File: config.mk
export PLATFORM = ihp-sg13g2
export DESIGN_NAME = qos_scheduler_flat
export DESIGN_NICKNAME = d
export VERILOG_FILES = /design/src/rtl/qos_pkg.sv /design/src/rtl/qos_scheduler_if.sv /design/src/rtl/qos_rr_pick.sv /design/src/rtl/qos_scheduler.sv /design/src/flat_wrapper.sv
export SDC_FILE = /design/constraint.sdc
export NUM_CORES = 1
export LEC_CHECK = 0
export ABC_AREA = 0
export BUFFER_PORTS_ARGS = -buffer_cell sg13g2_buf_2
export CAP_MARGIN = 20
export CORE_MARGIN = 17
export CORE_UTILIZATION = 60
export CTS_BUF_LIST = sg13g2_buf_2 sg13g2_buf_4 sg13g2_buf_8
export CTS_CLUSTER_SIZE = 8
export DETAILED_ROUTE_END_ITERATION = 10
export PLACE_DENSITY = 0.9
export SLEW_MARGIN = 40
export SYNTH_ARGS = -nofsm -noshare
export SYNTH_HDL_FRONTEND = slang
export SYNTH_HIERARCHICAL = 1
export SYNTH_SLANG_ARGS = --single-unit
export TNS_END_PERCENT = 1
File: constraint.sdc
create_clock -name CLK -period 2.2 [get_ports CLK]
set_clock_uncertainty 0.05 [all_clocks]
set_input_delay 0.22 -clock CLK [delete_from_list [all_inputs] [get_ports CLK]]
set_output_delay 0.22 -clock CLK [all_outputs]
set_load 0.05 [all_outputs]
File: src/rtl/qos_pkg.sv
// qos_pkg: shared class count, index width, FSM encodings and default weight for the QoS scheduler
package qos_pkg;
  localparam int NUM_CLASSES = 4;
  localparam int IDX_W = 2;
  localparam int DEFAULT_WEIGHT = 1;
  localparam logic [1:0] S_IDLE  = 2'd0;
  localparam logic [1:0] S_LOAD  = 2'd1;
  localparam logic [1:0] S_SERVE = 2'd2;
  localparam logic [1:0] S_WAIT  = 2'd3;
  typedef enum logic [1:0] {
    ST_IDLE  = S_IDLE,
    ST_LOAD  = S_LOAD,
    ST_SERVE = S_SERVE,
    ST_WAIT  = S_WAIT
  } state_t;
endpackage

File: src/rtl/qos_scheduler_if.sv
// qos_scheduler_if: FIFO status, flow control, weight config and pop outputs of the QoS scheduler
interface qos_scheduler_if #(parameter int W_BITS = 4);
  import qos_pkg::*;
  logic [NUM_CLASSES-1:0] EMPTY;
  logic                   PAUSE;
  logic                   CFG_WE;
  logic [IDX_W-1:0]       CFG_ADDR;
  logic [W_BITS-1:0]      CFG_WDATA;
  logic [NUM_CLASSES-1:0] POP;
  logic [IDX_W-1:0]       GRANT_ID;
  logic                   VALID;
  modport master (input EMPTY, PAUSE, CFG_WE, CFG_ADDR, CFG_WDATA, output POP, GRANT_ID, VALID);
  modport slave (output EMPTY, PAUSE, CFG_WE, CFG_ADDR, CFG_WDATA, input POP, GRANT_ID, VALID);
endinterface

File: src/rtl/qos_rr_pick.sv
// qos_rr_pick: combinational rotating-priority picker, first eligible class from ptr upward with wrap
module qos_rr_pick
  import qos_pkg::*;
(
  input  logic [NUM_CLASSES-1:0] elig,
  input  logic [IDX_W-1:0]       ptr,
  output logic [NUM_CLASSES-1:0] grant,
  output logic [IDX_W-1:0]       idx,
  output logic                   found
);
  always_comb begin
    idx = '0;
    found = 1'b0;
    for (int i = NUM_CLASSES - 1; i >= 0; i--) begin
      if (elig[ptr + IDX_W'(i)]) begin
        idx = ptr + IDX_W'(i);
        found = 1'b1;
      end
    end
    grant = found ? NUM_CLASSES'(1) << idx : '0;
  end
endmodule

File: src/rtl/qos_scheduler.sv
// qos_scheduler: weighted round-robin FIFO pop scheduler; QOS_SCHED_STRICT_PRIO_EN makes class 3 strict priority
module qos_scheduler #(
  parameter int W_BITS = 4,
  parameter int DEFAULT_WEIGHT = qos_pkg::DEFAULT_WEIGHT
) (
  input logic            CLK,
  input logic            RESET,
  qos_scheduler_if.master bus
);
  import qos_pkg::*;
  state_t                 st;
  logic [W_BITS-1:0]      weight [NUM_CLASSES];
  logic [W_BITS-1:0]      credit [NUM_CLASSES];
  logic [IDX_W-1:0]       ptr, grant_id, pick_idx;
  logic [NUM_CLASSES-1:0] pop, elig, live, pick;
  logic                   valid, found;
  always_comb begin
    elig = '0;
    live = '0;
    for (int i = 0; i < NUM_CLASSES; i++) begin
      elig[i] = !bus.EMPTY[i] && credit[i] != '0;
      live[i] = !bus.EMPTY[i] && weight[i] != '0;
    end
  end
  qos_rr_pick u_pick (.elig(elig), .ptr(ptr), .grant(pick), .idx(pick_idx), .found(found));
  always_ff @(posedge CLK or negedge RESET) begin
    if (!RESET) begin
      st       <= ST_IDLE;
      ptr      <= '0;
      pop      <= '0;
      grant_id <= '0;
      valid    <= 1'b0;
      credit   <= '{default: '0};
      weight   <= '{default: W_BITS'(DEFAULT_WEIGHT)};
    end else begin
      pop   <= '0;
      valid <= |pop;
      if (bus.CFG_WE) weight[bus.CFG_ADDR] <= bus.CFG_WDATA;
      case (st)
        ST_IDLE: if (!(&bus.EMPTY)) st <= ST_LOAD;
        ST_LOAD: begin
          credit <= weight;
          st     <= |live ? ST_SERVE : ST_IDLE;
        end
        ST_SERVE: if (!bus.PAUSE) begin
`ifdef QOS_SCHED_STRICT_PRIO_EN
          // class 3 bypasses credits and leaves the WRR pointer alone
          if (!bus.EMPTY[NUM_CLASSES-1]) begin
            pop      <= NUM_CLASSES'(1) << (NUM_CLASSES - 1);
            grant_id <= IDX_W'(NUM_CLASSES - 1);
            st       <= ST_WAIT;
          end else
`endif
          if (found) begin
            pop              <= pick;
            credit[pick_idx] <= credit[pick_idx] - W_BITS'(1);
            ptr              <= pick_idx;
            grant_id         <= pick_idx;
            st               <= ST_WAIT;
          end else st <= !(&bus.EMPTY) ? ST_LOAD : ST_IDLE;
        end
        ST_WAIT: st <= ST_SERVE;
        default: st <= ST_IDLE;
      endcase
    end
  end
  assign bus.POP      = pop;
  assign bus.GRANT_ID = grant_id;
  assign bus.VALID    = valid;
endmodule
File: src/flat_wrapper.sv
// flat-port wrapper written by rule: the top's interface ports become plain ports
module qos_scheduler_flat import qos_pkg::*;
#(
  parameter int W_BITS = 4,
  parameter int DEFAULT_WEIGHT = qos_pkg::DEFAULT_WEIGHT
)
  (CLK, RESET, bus_EMPTY, bus_PAUSE, bus_CFG_WE, bus_CFG_ADDR, bus_CFG_WDATA, bus_POP, bus_GRANT_ID, bus_VALID);
  qos_scheduler_if #(.W_BITS(W_BITS)) bus_i ();
  input logic CLK;
  input logic RESET;
  input wire logic [$bits(bus_i.EMPTY)-1:0] bus_EMPTY;
  input wire logic [$bits(bus_i.PAUSE)-1:0] bus_PAUSE;
  input wire logic [$bits(bus_i.CFG_WE)-1:0] bus_CFG_WE;
  input wire logic [$bits(bus_i.CFG_ADDR)-1:0] bus_CFG_ADDR;
  input wire logic [$bits(bus_i.CFG_WDATA)-1:0] bus_CFG_WDATA;
  output wire logic [$bits(bus_i.POP)-1:0] bus_POP;
  output wire logic [$bits(bus_i.GRANT_ID)-1:0] bus_GRANT_ID;
  output wire logic [$bits(bus_i.VALID)-1:0] bus_VALID;
  assign bus_i.EMPTY = bus_EMPTY;
  assign bus_i.PAUSE = bus_PAUSE;
  assign bus_i.CFG_WE = bus_CFG_WE;
  assign bus_i.CFG_ADDR = bus_CFG_ADDR;
  assign bus_i.CFG_WDATA = bus_CFG_WDATA;
  assign bus_POP = bus_i.POP;
  assign bus_GRANT_ID = bus_i.GRANT_ID;
  assign bus_VALID = bus_i.VALID;
  qos_scheduler #(.W_BITS(W_BITS), .DEFAULT_WEIGHT(DEFAULT_WEIGHT)) u_core (.CLK(CLK), .RESET(RESET), .bus(bus_i));
endmodule
==> summary.md, run 1 <==
| Metric | Value |
|---|---|
| Hold_sp | bus_CFG_WDATA[0] |
| Worst hold margin | 0.122 ns |
| Post-synth top area cell | dfrbpq_1 |
| Distinct cell type count after synthesis | 32 |
| Clock power share | 12.1% |
| P_sw | 0.000823 W |
| Synthesized instance count | 223 |
| Total power | between 0.002 and 0.003 W |
| Fin nets | 280 |
| Crit-path cells | nor4_1, nor2_1, inv_1, nor2_1, a221oi_1, buf_1, mux4_1, or3_1, buf_1, nor3_1, a21oi_1, o21ai_1 |
| Comb power frac | about a third |
| Layout cell share with drive strength beyond 1 | roughly an eighth |
| CTS Sinks | 41 |
| CTS Root Buffer Type | buf_4 |
| HPWL Detailed | around 5300 um |
| Setup violations, final | 0 |
| CTS tree | built |
| Post CTS Setup Buffer Count | 0 |
| Synthesized area | 4000 um2 |
| Vias per std cell | roughly 7 |
| Pwr Density | 616 nW/um2 |
| Worst-path clk slew | 0.04 ns |
| Worst setup path startpoint | u_core/credit[12] |
| Area delta synth->final | 8.56% |
| Slew margin rel. | 85.2% |
| Initial drt markers | 154 |
| Input/output buffers | 20 |
| Global route overflow | 0 |
| Utilization after layout | 67.5% |
| Mean post-synth cell area | 18.0 um2 |
| Share of the synthesized area in the top cell type | 50.2% |
| CP Launch Type | flop |
| RSZ-0062 raised after global routing | false |
| CP endpoint kind | flop |
| Max-slew violation count | 0 |
| Placed inst area | ~4200 um2 |
| Core area | 6440 um2 |
| CP Max Fanout | 8 |
| Final GP Congestion | 0.487 |
| TritonCTS Buffers | 9 |
| Residual DRC | 0 |
| Vias | 1855 |
| Top_reg_cell synth | dfrbpq_1 |
| First-pass GRT wire length | 11500 um |
| Register bit count reported by yosys | 41 |
| Part of the power in registers | between 50% and 60% |
| Max-fanout violation count | 0 |
| Leak | 157 nW |
| Slowest stage cell on the critical path | mux4_1 |
| Maximum clock frequency | approximately 500 MHz |
| Crit path largest cell delay | around 0.3 ns |
| Worst-Margin Slew | 0.370 ns |
| Hold Path Cell Cnt | 2 |
| Final min period | between 2 and 2.5 ns |
| FF-to-FF path depth | 12 |
| Row cnt | 21 |
| Vias in the first global route | 1820 |
| Switching share of power | a little under a third |
| Yosys warning count | 5 |
| Die Height | around 120 um |
| Internal Power | between 0.0015 and 0.002 W |
| Final-report hold violation count | 0 |
| Post-route cell area | between 4000 and 5000 um2 |
| CTS H-Tree Depth | 3 |
| N_diodes | 0 |
| Setup TNS Final | 0 ns |
| Initial antenna violation count | 0 |
| Mapped Nets | approximately 240 |
| Fin crit share | between 90% and 100% |
| Max IR drop VDD | 3.86 mV |
| WP data arrival | 2.07 ns |
| Starting Density | 62.2% |
| Worst hold path type | primary input to flop |
| Wire per inst | 25.3 um |
| Reg-to-Reg Start | u_core/credit[12] |
| Width of the die | 116 um |
| IO Count | 21 |
| GRT Total Usage | 7.57% |
| # Taps | 0 |
| Final ANT Viol Nets | 0 |
| Post-cts sizing count | 0 |
| Sequential-to-total area share from yosys stat | roughly half |
| Worst-Skew Late Latency | between 0.2 and 0.25 ns |
| Die ar. | 13400 um2 |
| Max clock buf depth | 2 |
| Largest net degree at the start of global routing | 9 |
| Synth area leaders | dfrbpq_1, mux2_1, o21ai_1 |
| Status | complete, no violations |
| Critical path class | flop to flop |
| Max_cap viols | 0 |
| DR pass1 iterations | 4 |
| Critical Path RT | 2.25 ns |
| CTS Hold Bufs | 0 |
| Post-Route WL | 6860 um |
-- sequential cells by signal, summed over array words and instances, names as in the netlist --
name	flops
u_core/bus.GRANT_ID	2
u_core/bus.POP	4
u_core/bus.VALID	1
u_core/credit	16
u_core/st	2
u_core/weight	16
-- cell type report --
class	count	area [um2]
inverter	20	109
timing repair buffer	39	319
multi-input combinational	155	1740
clock buffer	9	131
clock inverter	7	38.1
fill	297	2090
sequential	41	2010
-- per-stage QoR --
stage	worst slack, ns	std cells
after floorplan	0.392	223
after global placement	0.265	255
after detailed placement	0.199	255
after CTS	0.188	271
after global routing	0.000954	271
final	0.180	271
-- layout by cell type (no fill, tap or decap), types with 11 or more instances in the layout --
cell type  Yosys  routed
dfrbpq_1      41      41
o21ai_1       24      24
a22oi_1       11      11
a21oi_1       13      13
buf_2          1      20
nor2_1        16      14
buf_1          2      19
inv_1         20      27
mux2_1        17      17
-- cells by family after synthesis --
kind of cell              Yosys count  share of synthesized area [%]
buffers and inverters              27                           6.53
xor gates and xnor gates            1                          0.363
and+or+nand+nor                    79                           18.6
AOI/OAI and AO/OA                  55                           13.8
DFF                                41                           50.2
muxes                              20                           10.6
-- final timing paths --
check                                    end  slack [ns]
setup / recovery           u_core/credit[15]        0.18
setup reg to reg           u_core/credit[15]        0.18
hold / removal              u_core/weight[0]        0.12
max in group asynchronous       u_core/st[0]        1.25
hold reg to reg                 u_core/st[0]        0.24
min in group asynchronous  u_core/credit[10]        0.16
-- critical path, delay by kind of cell (launching register included) --
| kind | cells | cell delay, ns |
|---|---|---|
| mux | 1 | 0.30 |
| buf+inv | 3 | 0.41 |
| compound gates | 3 | 0.19 |
| flops | 1 | 0.21 |
| simple gates | 5 | 0.72 |
-- synth_stat cells (all sizes together) (5+ instances only) --
cell     n
inv     20
nor2    18
dfrbpq  41
nor2b    9
a221oi   5
nor4     9
mux2    17
a21oi   13
nand2    5
nand3    9
and2     5
buf      7
nor3     8
o21ai   24
a22oi   11
-- power by group through the flow --
stage,combinational (W),sequential (W),clock (W)
6_report,0.000913,0.00144,0.000324
5_1_grt,0.00101,0.00147,0.000365
4_1_cts,0.000904,0.00144,0.000329
3_5_place_dp,0.000897,0.00145,0
3_3_place_gp,0.000863,0.00145,0
2_1_floorplan,0.000712,0.00147,0
-- layer usage --
layer / wire, um / vias to the layer above / GRT usage [%]
Metal2: 3570 / 838 / 20.4
Metal1: - / 936 / -
Metal5: 0 / - / 0
Metal3: 2870 / 81 / 10.8
Metal4: 419 / 0 / 0.353
Power figures use the tool's default switching activity.
==> inputs of run 2 (changes only) <==
CORE_MARGIN = 22   (was 17)
CORE_UTILIZATION = 44   (was 60)
PLACE_DENSITY = 0.7   (was 0.9)
==> summary.md, run 2 (synthesis gave the netlist of run 1 again) <==
| Metric | Value |
|---|---|
| Post CTS Setup Buffer Count | 0 |
| Core area | 8980 um2 |
| Critical Path RT | approximately 2.3 ns |
| RSZ-0062 raised after global routing | false |
| CP Max Fanout | 6 |
| Global route overflow | 0 |
| Final-report hold violation count | 0 |
| CTS Root Buffer Type | buf_4 |
| Fin nets | 277 |
| Worst-Skew Late Latency | 0.23 ns |
| Maximum clock frequency | between 400 and 500 MHz |
| Wire per inst | 27.9 um |
| Final GP Congestion | 0.510 |
| Final ANT Viol Nets | 0 |
| DR pass1 iterations | 4 |
| Multi-input logic area | 1730 um2 |
| Most frequent cells in the layout | dfrbpq_1, inv_1, o21ai_1 |
| Commonest non-fill, non-tap cell in the layout | dfrbpq_1 |
| Setup violations, final | 0 |
| Max-fanout violation count | 0 |
| Area taken by flip-flops and latches | 2010 um2 |
| Initial antenna violation count | 0 |
| Worst-path clk slew | 0.04 ns |
| Worst Slack Setup Final | 0.173 ns |
| GRT Total Usage | 5.62% |
| Residual DRC | 0 |
| Critical path class | flop to flop |
| HPWL Detailed | slightly below 6000 um |
| Max-slew violation count | 0 |
| Vias per std cell | 6.76 |
| Vias in the first global route | around 1900 |
| Die ar. | 19400 um2 |
| Starting Density | 44.6% |
| CP endpoint kind | flop |
| TritonCTS Buffers | 9 |
| Fillers | 530 |
| Status | complete, no violations |
| CP Launch Type | flop |
| Total power | 0.00269 W |
| Final min period | 2.03 ns |
| IO Count | 21 |
| Max_cap viols | 0 |
| Die Height | 139 um |
| CTS H-Tree Depth | 3 |
| Max IR drop VDD | 3.04 mV |
| Fin crit share | 92.1% |
| Pre-CTS setup slack | 0.136 ns |
| Leak | between 300 and 400 nW |
| CTS tree | built |
| FF-to-FF setup slack | ~0.17 ns |
| First-pass GRT wire length | 11900 um |
| # Taps | 0 |
| Vias | 1813 |
| WP data arrival | 2.08 ns |
| Worst-Margin Slew | between 0.3 and 0.4 ns |
| Slew margin rel. | between 80 and 90% |
| Setup TNS Final | 0 ns |
| Max clock buf depth | 2 |
| Area delta synth->final | 7.88% |
| Width of the die | 139 um |
| CTS Sinks | 41 |
| Layout cell share with drive strength beyond 1 | 12.7% |
| Pwr Density | roughly 620 nW/um2 |
| Row cnt | 25 |
| Initial drt markers | 113 |
| Largest net degree at the start of global routing | 9 |
| Post-Route WL | between 7000 and 8000 um |
| Worst hold path type | primary input to flop |
| N_diodes | 0 |
| Input/output buffers | 20 |
run 2: cell count changes in the layout (fill, tap and decap cells not counted):
cell,delta
nor2_2,-2
nor2_1,+2
buf_1,-4
buf_2,+1
run 2: metrics by stage:
step | utilization [%] | area, um2 | std cells | hold slack, ns
global route | 48.1 | 4320 | 268 | 0.0793
floorplan | - | 4000 | 223 | 0.204
detailed placement | 46.2 | 4150 | 252 | 0.232
CTS | 48.1 | 4320 | 268 | 0.0937
global placement | 46.2 | 4150 | 252 | 0.230
finish | 48.1 | 4320 | 268 | 0.108
run 2: routing by layer:
layer	vias to the layer above	track usage [%]	wire [um]
Metal1	928	-	-
Metal2	841	14.3	3840
Metal3	44	8.86	3390
Metal4	0	0	252
Metal5	-	0	0
run 2: area by class of cell:
cell class | count | area share (%)
repair buffers | 36 | 6.93
flip-flops and latches | 41 | 46.5
clock inverters | 7 | 0.882
multi-input cells | 155 | 40.2
inverters | 20 | 2.52
clock buffers | 9 | 3.02
run 2: critical path: stages, from the launching register on:
cell	delay [ns]
dfrbpq_1	0.22
nor4_1	0.17
nor2_1	0.15
inv_1	0.09
o21ai_1	0.07
a221oi_1	0.14
buf_2	0.16
mux4_1	0.28
or3_1	0.24
buf_1	0.13
nor3_1	0.11
a21oi_1	0.05
o21ai_1	0.05
run 2: final timing paths:
path	startpoint	end	cells after the start
hold reg to reg	u_core/st[0]	u_core/st[0]	1
min in group asynchronous	RESET	u_core/weight[1]	1
setup reg to reg	u_core/credit[6]	u_core/credit[7]	12
hold / removal	bus_CFG_WDATA[0]	u_core/weight[0]	2
max in group asynchronous	RESET	u_core/weight[11]	3
setup / recovery	u_core/credit[6]	u_core/credit[7]	12
run 2: timing repair:
action	CTS	global route
hold endpoints to repair	0	0
hold buffers	0	0
gates resized for setup	0	1
setup endpoints to repair	0	1
run 2: where the power goes:
part           internal, W  switching [W]
registers          0.00131       0.000145
clock network     0.000160       0.000177
logic             0.000380       0.000514
==> inputs of run 3 (changes only) <==
CORE_MARGIN = 20   (was 22)
REMOVE_ABC_BUFFERS = 1   (was unset)
==> summary.md, run 3 (synthesis gave the netlist of run 1 again) <==
| Metric | Value |
|---|---|
| Worst hold path type | primary input to flop |
| Commonest non-fill, non-tap cell in the layout | dfrbpq_1 |
| Global route overflow | 0 |
| Vias | 1777 |
| Fillers | between 400 and 500 |
| Comb power frac | ~34% |
| Max IR drop VDD | 3.16 mV |
| Most frequent cells in the layout | dfrbpq_1, inv_1, o21ai_1 |
| Input/output buffers | 20 |
| Setup violations, final | 0 |
| CP Max Fanout | 7 |
| Slowest stage cell on the critical path | mux4_1 |
| HPWL Detailed | 5560 um |
| CTS H-Tree Depth | 3 |
| Max_cap viols | 0 |
| Setup TNS Final | 0 ns |
| Vias per std cell | 6.53 |
| Metal3 wire len | roughly 3400 um |
| RSZ-0062 raised after global routing | false |
| Status | complete, no violations |
| Metal4 wire len | 223 um |
| Area taken by flip-flops and latches | 2010 um2 |
| FF-to-FF setup slack | 0.18 ns |
| CTS Root Buffer Type | buf_4 |
| DR pass1 iterations | 4 |
| Crit-path cells | nor4_1, nor2_1, mux2_1, nor2_1, a221oi_1, buf_4, mux4_1, or3_1, buf_1, nor3_1, a21oi_1, o21ai_1 |
| Part of the power in registers | 53.6% |
| Fin nets | 281 |
| Die ar. | 18300 um2 |
| Initial drt markers | between 100 and 150 |
| Most used cell, CP | nor2_1 |
| Switching share of power | 30.8% |
| Residual DRC | 0 |
| Core area | 8620 um2 |
| Critical Path RT | 2.24 ns |
| IO Count | 21 |
| Maximum clock frequency | between 400 and 500 MHz |
| Width of the die | 135 um |
| Max-slew violation count | 0 |
| First-pass GRT wire length | 11200 um |
| Final-report hold violation count | 0 |
| CTS tree | built |
| Starting Density | between 40% and 50% |
| Worst hold margin | 0.115 ns |
| Initial antenna violation count | 0 |
| CP endpoint kind | flop |
| CTS Sinks | 41 |
| CTS Hold Bufs | 0 |
| Pwr Density | 619 nW/um2 |
| Largest net degree at the start of global routing | 9 |
| Max clock buf depth | 2 |
| Multi-input logic area | roughly 1700 um2 |
| Clock power share | 12.3% |
| Crit path largest cell delay | 0.27 ns |
| Die Height | 135 um |
| Wire per inst | roughly 26 um |
| WP data arrival | 2.06 ns |
| Post-Route WL | 7060 um |
| Wl on Metal2 | 3480 um |
| Max-fanout violation count | 0 |
| Worst-Margin Slew | about 0.36 ns |
| Internal Power | 0.00187 W |
| N_diodes | 0 |
| P_sw | between 0.0008 and 0.0009 W |
| Critical path class | flop to flop |
| Layout cell share with drive strength beyond 1 | a little over an eighth |
| Worst-Skew Late Latency | 0.23 ns |
| Fin crit share | 92.0% |
| CP Launch Type | flop |
| Slew margin rel. | between 80 and 90% |
| Worst-path clk slew | ~0.050 ns |
| Row cnt | 24 |
| Final ANT Viol Nets | 0 |
| Vias in the first global route | 1811 |
| Final GP Congestion | 0.496 |
| Final min period | 2.02 ns |
| TritonCTS Buffers | 9 |
| # Taps | 0 |
| Leak | about 290 nW |
| Area delta synth->final | 8.84% |
| GRT Total Usage | 5.51% |
## run 3: cell count changes in the layout (fill, tap and decap cells not counted)
cell   change
buf_1      +2
buf_4      +1
buf_2      +1
## run 3: cell type report
cell class                 instances  area share (%)
inverter                          20            2.50
sequential                        41            46.1
clock buffer                       9            3.00
clock inverter                     7           0.874
multi-input combinational        155            39.8
timing repair buffer              40            7.74
## run 3: path summary, 6_finish.rpt
kind	start	end	cells after the start
max	u_core/credit[1]	u_core/credit[15]	12
min	bus_CFG_WDATA[0]	u_core/weight[0]	2
max reg2reg	u_core/credit[1]	u_core/credit[15]	12
min reg2reg	u_core/st[0]	u_core/st[0]	1
max in group asynchronous	RESET	u_core/credit[1]	3
min in group asynchronous	RESET	u_core/credit[12]	1
## run 3: power groups by stage
stage | Sequential, W | Combinational [W] | Clock [W]
final | 0.00145 | 0.000919 | 0.000332
after global routing | 0.00147 | 0.000994 | 0.000370
after CTS | 0.00145 | 0.000910 | 0.000338
after detailed placement | 0.00146 | 0.000902 | 0
after global placement | 0.00146 | 0.000893 | 0
after floorplan | 0.00148 | 0.000596 | 0
## run 3: metrics by stage
step                total power, W  cells  setup slack (ns)  instance area [um2]  utilization (%)
floorplan                  0.00207    216            0.0879                 3850                -
global placement           0.00235    255             0.216                 4180             48.5
detailed placement         0.00236    255             0.119                 4180             48.5
CTS                        0.00270    271             0.141                 4350             50.4
global route               0.00283    272            0.0331                 4360             50.5
finish                     0.00270    272             0.175                 4360             50.5
## run 3: critical path: cells and delay by family, from the launching register on
kind | cells | cell delay [ns]
multiplexers | 2 | 0.42
AND/OR/NAND/NOR | 5 | 0.64
AO/OA/AOI/OAI | 3 | 0.24
buffers and inverters | 2 | 0.31
flip-flops | 1 | 0.22
## run 3: per-layer routing
layer | global-route usage, % | part of all wire, % | up-vias
Metal4 | 0.288 | 3.2 | 2
Metal3 | 9.24 | 47 | 43
Metal1 | - | - | 936
Metal5 | 0 | 0.071 | -
Metal2 | 13.0 | 49 | 796
## run 3: timing repair
| item | 4_1_cts | 5_1_grt |
|---|---|---|
| resized for setup | 0 | 0 |
| setup buffers | 0 | 1 |
| endpoints found under the hold margin | 0 | 0 |
| setup endpoints to repair | 0 | 2 |
